$ cat src/rtl/nonce_search_pkg.sv
// Shared types and constants for the nonce search controller.
// Optional CONTINUE_SEARCH_EN build is handled in nonce_search_ctrl.
package nonce_search_pkg;

  localparam int unsigned HASH_W   = 256;
  localparam int unsigned SEED_W   = 224;
  localparam int unsigned DIFF_W   = 9;
  localparam int unsigned MAX_DIFF = 256;

  typedef enum logic [2:0] {
    S_IDLE,
    S_WAIT,
    S_CHECK,
    S_REPORT,
    S_DONE
  } state_e;

  // A digest has at most 256 leading zeros, so larger requests saturate there.
  function automatic logic [DIFF_W-1:0] clamp_diff(input logic [DIFF_W-1:0] d);
    return (d > DIFF_W'(MAX_DIFF)) ? DIFF_W'(MAX_DIFF) : d;
  endfunction

endpackage

$ cat src/rtl/digest_difficulty_cmp.sv
// Leading-zero count of a digest compared against a (pre-clamped) difficulty.
module digest_difficulty_cmp
  import nonce_search_pkg::*;
(
  input  logic [HASH_W-1:0] digest,
  input  logic [DIFF_W-1:0] difficulty,
  output logic              match_c
);

  logic [DIFF_W-1:0] lzc;
  logic              seen;

  // Scan from the MSB; the first set bit fixes the count, all-zero gives HASH_W.
  always_comb begin
    lzc  = DIFF_W'(HASH_W);
    seen = 1'b0;
    for (int i = int'(HASH_W) - 1; i >= 0; i--) begin
      if (!seen && digest[i]) begin
        lzc  = DIFF_W'(int'(HASH_W) - 1 - i);
        seen = 1'b1;
      end
    end
  end

  assign match_c = (lzc >= difficulty);

endmodule

$ cat src/rtl/nonce_search_ctrl.sv
// Feeds {seed, counter} nonces to a fixed-latency hash pipeline and reports the first
// digest meeting the difficulty. Define CONTINUE_SEARCH_EN to keep searching after a report.
module nonce_search_ctrl
  import nonce_search_pkg::*;
#(
  parameter int unsigned HASH_LATENCY = 64,
  parameter int unsigned CNT_W        = 32
) (
  input  logic              clk,
  input  logic              rst,
  input  logic              start,
  input  logic              abort,
  input  logic [SEED_W-1:0] seed,
  input  logic [CNT_W-1:0]  start_nonce,
  input  logic [CNT_W-1:0]  max_count,
  input  logic [DIFF_W-1:0] difficulty,
  output logic [HASH_W-1:0] hash_in,
  input  logic [HASH_W-1:0] hash_out,
  output logic              busy,
  output logic              found_valid,
  input  logic              found_ready,
  output logic [HASH_W-1:0] found_nonce,
  output logic [HASH_W-1:0] found_digest,
  output logic [CNT_W-1:0]  attempts,
  output logic              done,
  output logic              exhausted
);

  localparam int unsigned WAIT_W = (HASH_LATENCY > 1) ? $clog2(HASH_LATENCY) : 1;
  localparam logic [WAIT_W-1:0] WAIT_LAST = WAIT_W'(HASH_LATENCY - 1);

  state_e              state_q, state_d;
  logic [SEED_W-1:0]   seed_q, seed_d;
  logic [CNT_W-1:0]    nonce_q, nonce_d;
  logic [CNT_W-1:0]    max_q, max_d;
  logic [DIFF_W-1:0]   diff_q, diff_d;
  logic [WAIT_W-1:0]   wait_q, wait_d;
  logic [CNT_W-1:0]    attempts_q, attempts_d;
  logic                exhausted_q, exhausted_d;
  logic [HASH_W-1:0]   found_nonce_q, found_nonce_d;
  logic [HASH_W-1:0]   found_digest_q, found_digest_d;
  logic                found_valid_q, found_valid_d;
  logic                done_q, done_d;
  logic                busy_q, busy_d;
  logic [CNT_W-1:0]    attempts_inc;
  logic                match_c;

  digest_difficulty_cmp u_cmp (
    .digest     (hash_out),
    .difficulty (diff_q),
    .match_c    (match_c)
  );

  always_comb begin
    state_d        = state_q;
    seed_d         = seed_q;
    nonce_d        = nonce_q;
    max_d          = max_q;
    diff_d         = diff_q;
    wait_d         = wait_q;
    attempts_d     = attempts_q;
    exhausted_d    = exhausted_q;
    found_nonce_d  = found_nonce_q;
    found_digest_d = found_digest_q;
    attempts_inc   = attempts_q + CNT_W'(1);

    // Abort wins over everything else and leaves the result registers untouched.
    if (abort && (state_q != S_IDLE)) begin
      state_d = S_IDLE;
    end else begin
      case (state_q)
        S_IDLE: begin
          if (start && !abort) begin
            seed_d      = seed;
            nonce_d     = start_nonce;
            max_d       = max_count;
            diff_d      = clamp_diff(difficulty);
            attempts_d  = '0;
            exhausted_d = 1'b0;
            wait_d      = '0;
            state_d     = S_WAIT;
          end
        end
        S_WAIT: begin
          wait_d = wait_q + WAIT_W'(1);
          if (wait_q == WAIT_LAST) begin
            state_d = S_CHECK;
          end
        end
        S_CHECK: begin
          attempts_d = attempts_inc;
          // A budget of 0 means 2^CNT_W: the incremented count wraps to 0 and matches.
          if (match_c) begin
            found_nonce_d  = hash_in;
            found_digest_d = hash_out;
            state_d        = S_REPORT;
          end else if (attempts_inc == max_q) begin
            exhausted_d = 1'b1;
            state_d     = S_DONE;
          end else begin
            nonce_d = nonce_q + CNT_W'(1);
            wait_d  = '0;
            state_d = S_WAIT;
          end
        end
        S_REPORT: begin
          if (found_ready) begin
`ifdef CONTINUE_SEARCH_EN
            if (attempts_q == max_q) begin
              exhausted_d = 1'b1;
              state_d     = S_DONE;
            end else begin
              nonce_d = nonce_q + CNT_W'(1);
              wait_d  = '0;
              state_d = S_WAIT;
            end
`else
            state_d = S_DONE;
`endif
          end
        end
        S_DONE: begin
          state_d = S_IDLE;
        end
        default: begin
          state_d = S_IDLE;
        end
      endcase
    end

    found_valid_d = (state_d == S_REPORT);
    done_d        = (state_d == S_DONE);
    busy_d        = (state_d != S_IDLE);
  end

  always_ff @(posedge clk or posedge rst) begin
    if (rst) begin
      state_q        <= S_IDLE;
      seed_q         <= '0;
      nonce_q        <= '0;
      max_q          <= '0;
      diff_q         <= '0;
      wait_q         <= '0;
      attempts_q     <= '0;
      exhausted_q    <= 1'b0;
      found_nonce_q  <= '0;
      found_digest_q <= '0;
      found_valid_q  <= 1'b0;
      done_q         <= 1'b0;
      busy_q         <= 1'b0;
    end else begin
      state_q        <= state_d;
      seed_q         <= seed_d;
      nonce_q        <= nonce_d;
      max_q          <= max_d;
      diff_q         <= diff_d;
      wait_q         <= wait_d;
      attempts_q     <= attempts_d;
      exhausted_q    <= exhausted_d;
      found_nonce_q  <= found_nonce_d;
      found_digest_q <= found_digest_d;
      found_valid_q  <= found_valid_d;
      done_q         <= done_d;
      busy_q         <= busy_d;
    end
  end

  assign hash_in      = {seed_q, nonce_q};
  assign busy         = busy_q;
  assign found_valid  = found_valid_q;
  assign found_nonce  = found_nonce_q;
  assign found_digest = found_digest_q;
  assign attempts     = attempts_q;
  assign done         = done_q;
  assign exhausted    = exhausted_q;

endmodule

$ cat config.mk
export PLATFORM = ihp-sg13g2
export DESIGN_NAME = nonce_search_ctrl
export DESIGN_NICKNAME = d
export VERILOG_FILES = /design/src/rtl/nonce_search_pkg.sv /design/src/rtl/digest_difficulty_cmp.sv /design/src/rtl/nonce_search_ctrl.sv
export SDC_FILE = /design/constraint.sdc
export NUM_CORES = 2
export LEC_CHECK = 0
export BUFFER_PORTS_ARGS = -buffer_cell sg13g2_buf_2
export CAP_MARGIN = 20
export CORE_AREA = 18 18 444 447
export CTS_CLUSTER_DIAMETER = 30
export DETAILED_ROUTE_END_ITERATION = 10
export DIE_AREA = 0 0 462 465
export HOLD_SLACK_MARGIN = 0.12
export PLACE_DENSITY = 0.67
export SYNTH_ARGS = -nofsm -noshare
export SYNTH_HDL_FRONTEND = slang
export SYNTH_SLANG_ARGS = --single-unit
$ cat constraint.sdc
create_clock -name clk -period 26.2 [get_ports clk]
set_input_delay 6.55 -clock clk [delete_from_list [all_inputs] [get_ports clk]]
set_output_delay 6.55 -clock clk [all_outputs]
set_load 0.02 [all_outputs]
## After elaboration in Yosys (flattened, before gate mapping)

Index checks and enable logic that the tools add are counted.
Widths: inputs -> output; s select.

- Add/subtract/negate cells: 3
- $lt $le $gt $ge: 2
- Eq/ne operators: 11
- Mux-type cells: 533
- Bitwise gates (word level): 1
- Reductions and logical operators: 524

Operators with widths:

| operator | count |
|---|---|
| $mux 9 | 257 |
| $mux 1 | 258 |
| $logic_and 1x1->1 | 257 |
| $logic_not 1->1 | 256 |
| $mux 32 | 4 |
| $pmux 32 s2 | 2 |
| $add 32x1->32 const B | 2 |
| $eq 32x32->1 | 1 |
| $mux 3 | 6 |
| $mux 6 | 3 |
| $pmux 6 s3 | 1 |
| $reduce_and 5->1 | 3 |
| $pmux 3 s4 | 1 |
| $eq 3x2->1 const B | 3 |
| $ge 9x9->1 | 1 |
| $gt 9x9->1 const B | 1 |
| $reduce_and 3->1 | 3 |
| $reduce_bool 3->1 | 3 |
| $ne 2x2->1 const B | 4 |
| $add 6x1->6 const B | 1 |
| $eq 6x6->1 const B | 1 |
| $eq 3x1->1 const B | 1 |
| $eq 3x3->1 const B | 1 |
| $logic_not 3->1 | 1 |
| 3 further kinds | 3 |

- Register bits: 854
- Bits of input ports: 558
- Output and inout port bits: 804

## Logic depth before layout (Yosys ltp)

- Word-level depth: 771
- Gate-level depth with buffers: 26

## Modules after synthesis

Synthesis repeated with hierarchy kept, for this count alone.

- Cell total of the unflattened synthesis: 3524
- Area total of the unflattened synthesis: 73801.3 um2

By module, submodules not included:

| module | instances | cells each | area an instance (um2) | sequential area each (um2) |
|---|---|---|---|---|
| nonce_search_ctrl | 1 | 2526 | 64383.5 | 41787.4 |
| digest_difficulty_cmp | 1 | 998 | 9417.9 | 0.0 |

## Worst setup path after synthesis

No wires, ideal clock.

- Kind: input to register
- From: in hash_out[150]
- To: reg found_nonce_q[12] (netlist: found_nonce[12])
- Setup time: 0.122 ns
- Arrival: 9.286 ns
- Required time: 26.078 ns
- Path slack: 16.791 ns
- Cell stages on the path: 25
- Cell sequence: buf_8 > nor4_2 > nand4_1 > buf_4 > nor4_2 > nand4_1 > buf_4 > buf_16 > nor4_2 > nand3_1 > nand4_1 > nor4_1 > a221oi_1 > a221oi_1 > a22oi_1 > or4_1 > buf_2 > nand2_2 > buf_8 > nor2_2 > buf_8 > buf_16 > buf_16 > buf_16 > mux2_1

RTL lines:

| element | RTL line | text |
|---|---|---|
| start, declared | nonce_search_ctrl.sv:18 | `input logic [HASH_W-1:0] hash_out,` |
| end signal, assigned | nonce_search_ctrl.sv:160 | `found_nonce_q <= found_nonce_d;` |
| end, declared | nonce_search_ctrl.sv:40 | `logic [HASH_W-1:0] found_nonce_q, found_nonce_d;` |

## Final worst setup path

- From: in hash_out[125]
- To: reg found_digest_q[190] (netlist: found_digest[190])

- Word-level cells in the longest chain between the ends: 379
- Elaborated cells on any way between the ends: 504

RTL lines:

| element | RTL line | text |
|---|---|---|
| $logic_and 1x1->1 * | digest_difficulty_cmp.sv:18 | `if (!seen && digest[i]) begin` |
| $mux 1 | digest_difficulty_cmp.sv:18 |  |
| $logic_not 1->1 | digest_difficulty_cmp.sv:18 |  |
| $logic_and 1x1->1 | digest_difficulty_cmp.sv:18 |  |
| $mux 1 | digest_difficulty_cmp.sv:18 |  |
| $logic_not 1->1 | digest_difficulty_cmp.sv:18 |  |
| $logic_and 1x1->1 | digest_difficulty_cmp.sv:18 |  |
| $mux 1 | digest_difficulty_cmp.sv:18 |  |
| (+363 left out) | n/a |  |
| $logic_not 1->1 | digest_difficulty_cmp.sv:18 |  |
| $logic_and 1x1->1 | digest_difficulty_cmp.sv:18 |  |
| $mux 1 | digest_difficulty_cmp.sv:18 |  |
| $logic_not 1->1 | digest_difficulty_cmp.sv:18 |  |
| $logic_and 1x1->1 | digest_difficulty_cmp.sv:18 |  |
| $mux 9 * | digest_difficulty_cmp.sv:18 |  |
| $ge 9x9->1 * | digest_difficulty_cmp.sv:25 | `assign match_c = (lzc >= difficulty);` |
| $reduce_and 3->1 (no line) * | n/a |  |
| end signal, assigned | nonce_search_ctrl.sv:161 | `found_digest_q <= found_digest_d;` |
| end, declared | nonce_search_ctrl.sv:41 | `logic [HASH_W-1:0] found_digest_q, found_digest_d;` |

Every way passes the cells marked *; elsewhere a longest branch is shown, timed or not.
A chain may end at the register's enable or synchronous reset.

==> flow_summary_export.csv <==
group,metric,value,unit
synthesis,avgSynthCellArea,21.0,µm²
critical_path,path_buf_inv,8,
sta,timing.final.crit_share,0.452,
global_route,grt_use_total,0.138,
cts,hold_buffers,0,
sta,fmax,0.0845,GHz
detailed_routing,num_vias,34935,
detailed_routing,routed_wl,240000,µm
synthesis,synth-seq-cells,853,
synthesis,netlist_area,0.0756,mm²
floorplan,die_area,0.215,mm²
status,status,"finished with violations",
cts,htreeDepth,6,
pwr,powerDensity,47.3,mW/mm²
sta,post-route-min-period,11.84,ns
place,io_buffers,1361,
final_layout,finalNetCount,5740,
global_route,grt_pass1_wl,326000,µm
critical_path,worstPathCellList,"buf_2 > nor4_1 > nand4_1 > nor4_2 > nand4_1 > nor3_1 > nand3b_1 > o21ai_1 > nor3_1 > a221oi_1 > a221oi_1 > a22oi_1 > or4_1 > nand2_2 > nor2_2 > buf_1 > buf_1 > buf_1 > buf_1 > buf_1 > buf_1 > buf_1 > mux2_1",
status,violations,"fanout limit",
critical_path,crit_cells,23,
place,dp_hpwl,198000,µm
job,maxCapViolCount,0,
synthesis,syn_nets,4149,
critical_path,crit_path_top_delay_cell,"nand4_1",
pwr,peakVddDrop,0.000935,V
critical_path,path_class,"in -> reg",
min_path,min_path_cells,2,
cts,cts_setup_buffers,0,
synthesis,yosysUniqueCellTypes,35,
synthesis,syn_inst,3591,
floorplan,num_rows,113,
sta,finalSetupViolCount,0,
min_path,hold_class,"reg -> reg",
sta,worst_pin_slew,0.794,ns
sta,slew_headroom,0.683,
detailed_routing,initialDrtViolationCount,2450,
floorplan,taps,0,
floorplan,die_y,465,µm
sta,clock_skew,0.0431,ns
cts,cts_root_buf,"buf_16",
floorplan,core_area,0.182,mm²
critical_path,cp.arrival,12.12,ns
final_layout,drive_above_1_share,0.339,
sta,setup_ws,14.36,ns
sta,hold_viol,0,
detailed_routing,drt_first_pass_iters,5,
synthesis,yosysWarnings,1,
global_route,grt.overflow.total,0,
critical_path,crit_required,26.49,ns
pwr,leakagePower,5970,nW
cts,cts_max_path_buffers,4,
place,gp_congestion,0.710,
place,pre_cts_ws,14.06,ns
critical_path,crit_family,"simple AND/OR/NAND/NOR gates",
critical_path,r2r_cells,19,
detailed_routing,viasPerCell,6.53,
floorplan,io_pins,1362,
cts,clk_pin_slew,0.02,ns
sta,slew_viol_final,0,
cts,cts_tree,"done",
global_route,grt_start_max_net_pins,17,
detailed_routing,wire_per_inst,44.9,µm
critical_path,cp_common_cell,"buf_1",
detailed_routing,drc,0,
critical_path,crit_path_end_kind,"flop",
cts,insertion_delay,0.44,ns
cts,ctsResizeCount,0,
cts,cts_buffers,317,
sta,drv_fanout,1,
floorplan,die_w,462,µm
detailed_routing,drtAntennaViolNets,0,
floorplan,start_util,0.415,
critical_path,start_kind,"input port",
critical_path,cp_slowest_stage_delay,0.61,ns
global_route,grt_pass1_vias,35943,
sta,tns,0,ns
global_route,antenna_found_initial,7,
cts,clock_sinks,853,
final_layout,syn2layout_area_growth,35.1,%
critical_path,path_max_fanout,8,
sta,rsz0062_at_grt,"false",
synthesis,seq_area_frac_synth,0.553,
==> state kept, by name, indices dropped and copies added (netlist names) <==
name and cells:
attempts 32, found_valid 1, diff_q 9, wait_q 6, busy 1, done 1
max_q 32, found_nonce 256, state_q 2, seed_q 224, nonce_q 32, found_digest 256
exhausted 1
==> stage by stage <==
step | hold WS (ns) | area (µm²) | total power, mW | utilization | std cells
2_1_floorplan | 0.262 | 75600 | 2.15 | - | 3591
3_3_place_gp | 0.293 | 85300 | 2.20 | 0.469 | 4863
3_5_place_dp | 0.300 | 85300 | 2.21 | 0.469 | 4863
4_1_cts | 0.294 | 102000 | 4.82 | 0.561 | 5347
5_1_grt | 0.306 | 102000 | 4.92 | 0.561 | 5351
6_report | 0.299 | 102000 | 4.83 | 0.561 | 5352
==> power breakdown <==
| part | internal, mW | switching [mW] |
|---|---|---|
| Combinational | 0.121 | 0.158 |
| Sequential | 1.86 | 0.0597 |
| Clock | 1.96 | 0.657 |
==> synth_stat cells <==
master    instances  area, µm²
xor2_1            5       72.6
or3_1            20        254
nor2_1          180       1310
nand3b_1         33        419
a21oi_2           1       14.5
nand2_1         140       1020
and2_1           52        472
nor2b_1          54        490
or2_1            41        372
nor2_2            2       21.8
inv_1           104        566
nor4_1           89        969
a22oi_1          50        542
buf_4             9        131
dfrbpq_1        853      41800
a21o_1           35        445
or4_1            30        435
a221oi_1         27        392
buf_2            51        463
mux2_1          773      14000
buf_1           292       2120
nor3_1           81        735
nor3_2            2       32.7
nand2b_1         60        544
and4_1           22        319
xnor2_1          20        290
nand4_1          65        708
and3_1           24        305
nor4_2           22        479
a21oi_1         123       1120
buf_16           37       1680
nand3_1          82        744
nand2_2           3       32.7
o21ai_1         184       1670
buf_8            25        590
==> metal layers <==
layer	wire [µm]	global-route usage	vias to the layer above	part of all wire
Metal3	111000	0.231	1222	0.46
Metal4	11600	0.0104	26	0.048
Metal5	296	0.000360	-	0.0012
Metal1	-	-	16666	-
Metal2	117000	0.320	17021	0.49
==> layout by cell type (no fill, tap or decap), drive strengths merged, types with 52 or more instances in the layout <==
| cell type | synthesis | final |
|---|---|---|
| nor3 | 83 | 83 |
| dfrbpq | 853 | 853 |
| nand2 | 143 | 143 |
| inv | 104 | 225 |
| mux2 | 773 | 773 |
| o21ai | 184 | 184 |
| and2 | 52 | 52 |
| a21oi | 124 | 124 |
| nand4 | 65 | 65 |
| nor2 | 182 | 182 |
| nor2b | 54 | 54 |
| buf | 414 | 2049 |
| nor4 | 111 | 111 |
| nand2b | 60 | 60 |
| nand3 | 82 | 82 |
==> final timing paths <==
| kind | slack [ns] | end | startpoint |
|---|---|---|---|
| worst max-delay path | 14.36 | found_digest[190]$_DFFE_PP0P_ | hash_out[125] |
| worst min-delay path | 0.30 | diff_q[0]$_DFFE_PP0P_ | diff_q[0]$_DFFE_PP0P_ |
| worst max register to register | 21.84 | nonce_q[20]$_DFFE_PP0P_ | attempts[3]$_DFFE_PP0P_ |
| worst min register to register | 0.30 | diff_q[0]$_DFFE_PP0P_ | diff_q[0]$_DFFE_PP0P_ |
| max in group asynchronous | 17.60 | seed_q[42]$_DFFE_PP0P_ | rst |
| min in group asynchronous | 6.69 | found_nonce[43]$_DFFE_PP0P_ | rst |
==> layout make-up <==
| cell class | instances | area [µm²] |
|---|---|---|
| fill | 9017 | 79800 |
| sequential | 853 | 41800 |
| multi-input combinational | 2220 | 28200 |
| clock buffer | 363 | 16000 |
| timing repair buffer | 1686 | 14700 |
| clock inverter | 121 | 806 |
| inverter | 104 | 566 |
| antenna | 5 | 27.2 |
==> worst register-to-register path: stages (launching register included) <==
cell	delay, ns
dfrbpq_1	0.17
buf_1	0.16
and3_1	0.20
nand4_1	0.21
nor4_1	0.61
nand4_1	0.39
nor4_2	0.33
nand4_1	0.38
nand3_1	0.11
o21ai_1	0.06
a22oi_1	0.12
nor3_1	0.09
a221oi_1	0.26
buf_1	0.21
buf_1	0.21
buf_1	0.19
buf_1	0.17
buf_1	0.17
a21o_1	0.14
nand3_1	0.06
==> cells by family after synthesis <==
| kind of cell | count (synthesis) | share of synthesized area |
|---|---|---|
| buffers and inverters | 518 | 0.0734 |
| XOR/XNOR | 25 | 0.00480 |
| multiplexers | 773 | 0.186 |
| flip-flops | 853 | 0.553 |
| AND/OR/NAND/NOR | 1002 | 0.128 |
| AO/OA/AOI/OAI | 420 | 0.0553 |
(Power assumes the default switching activity.)
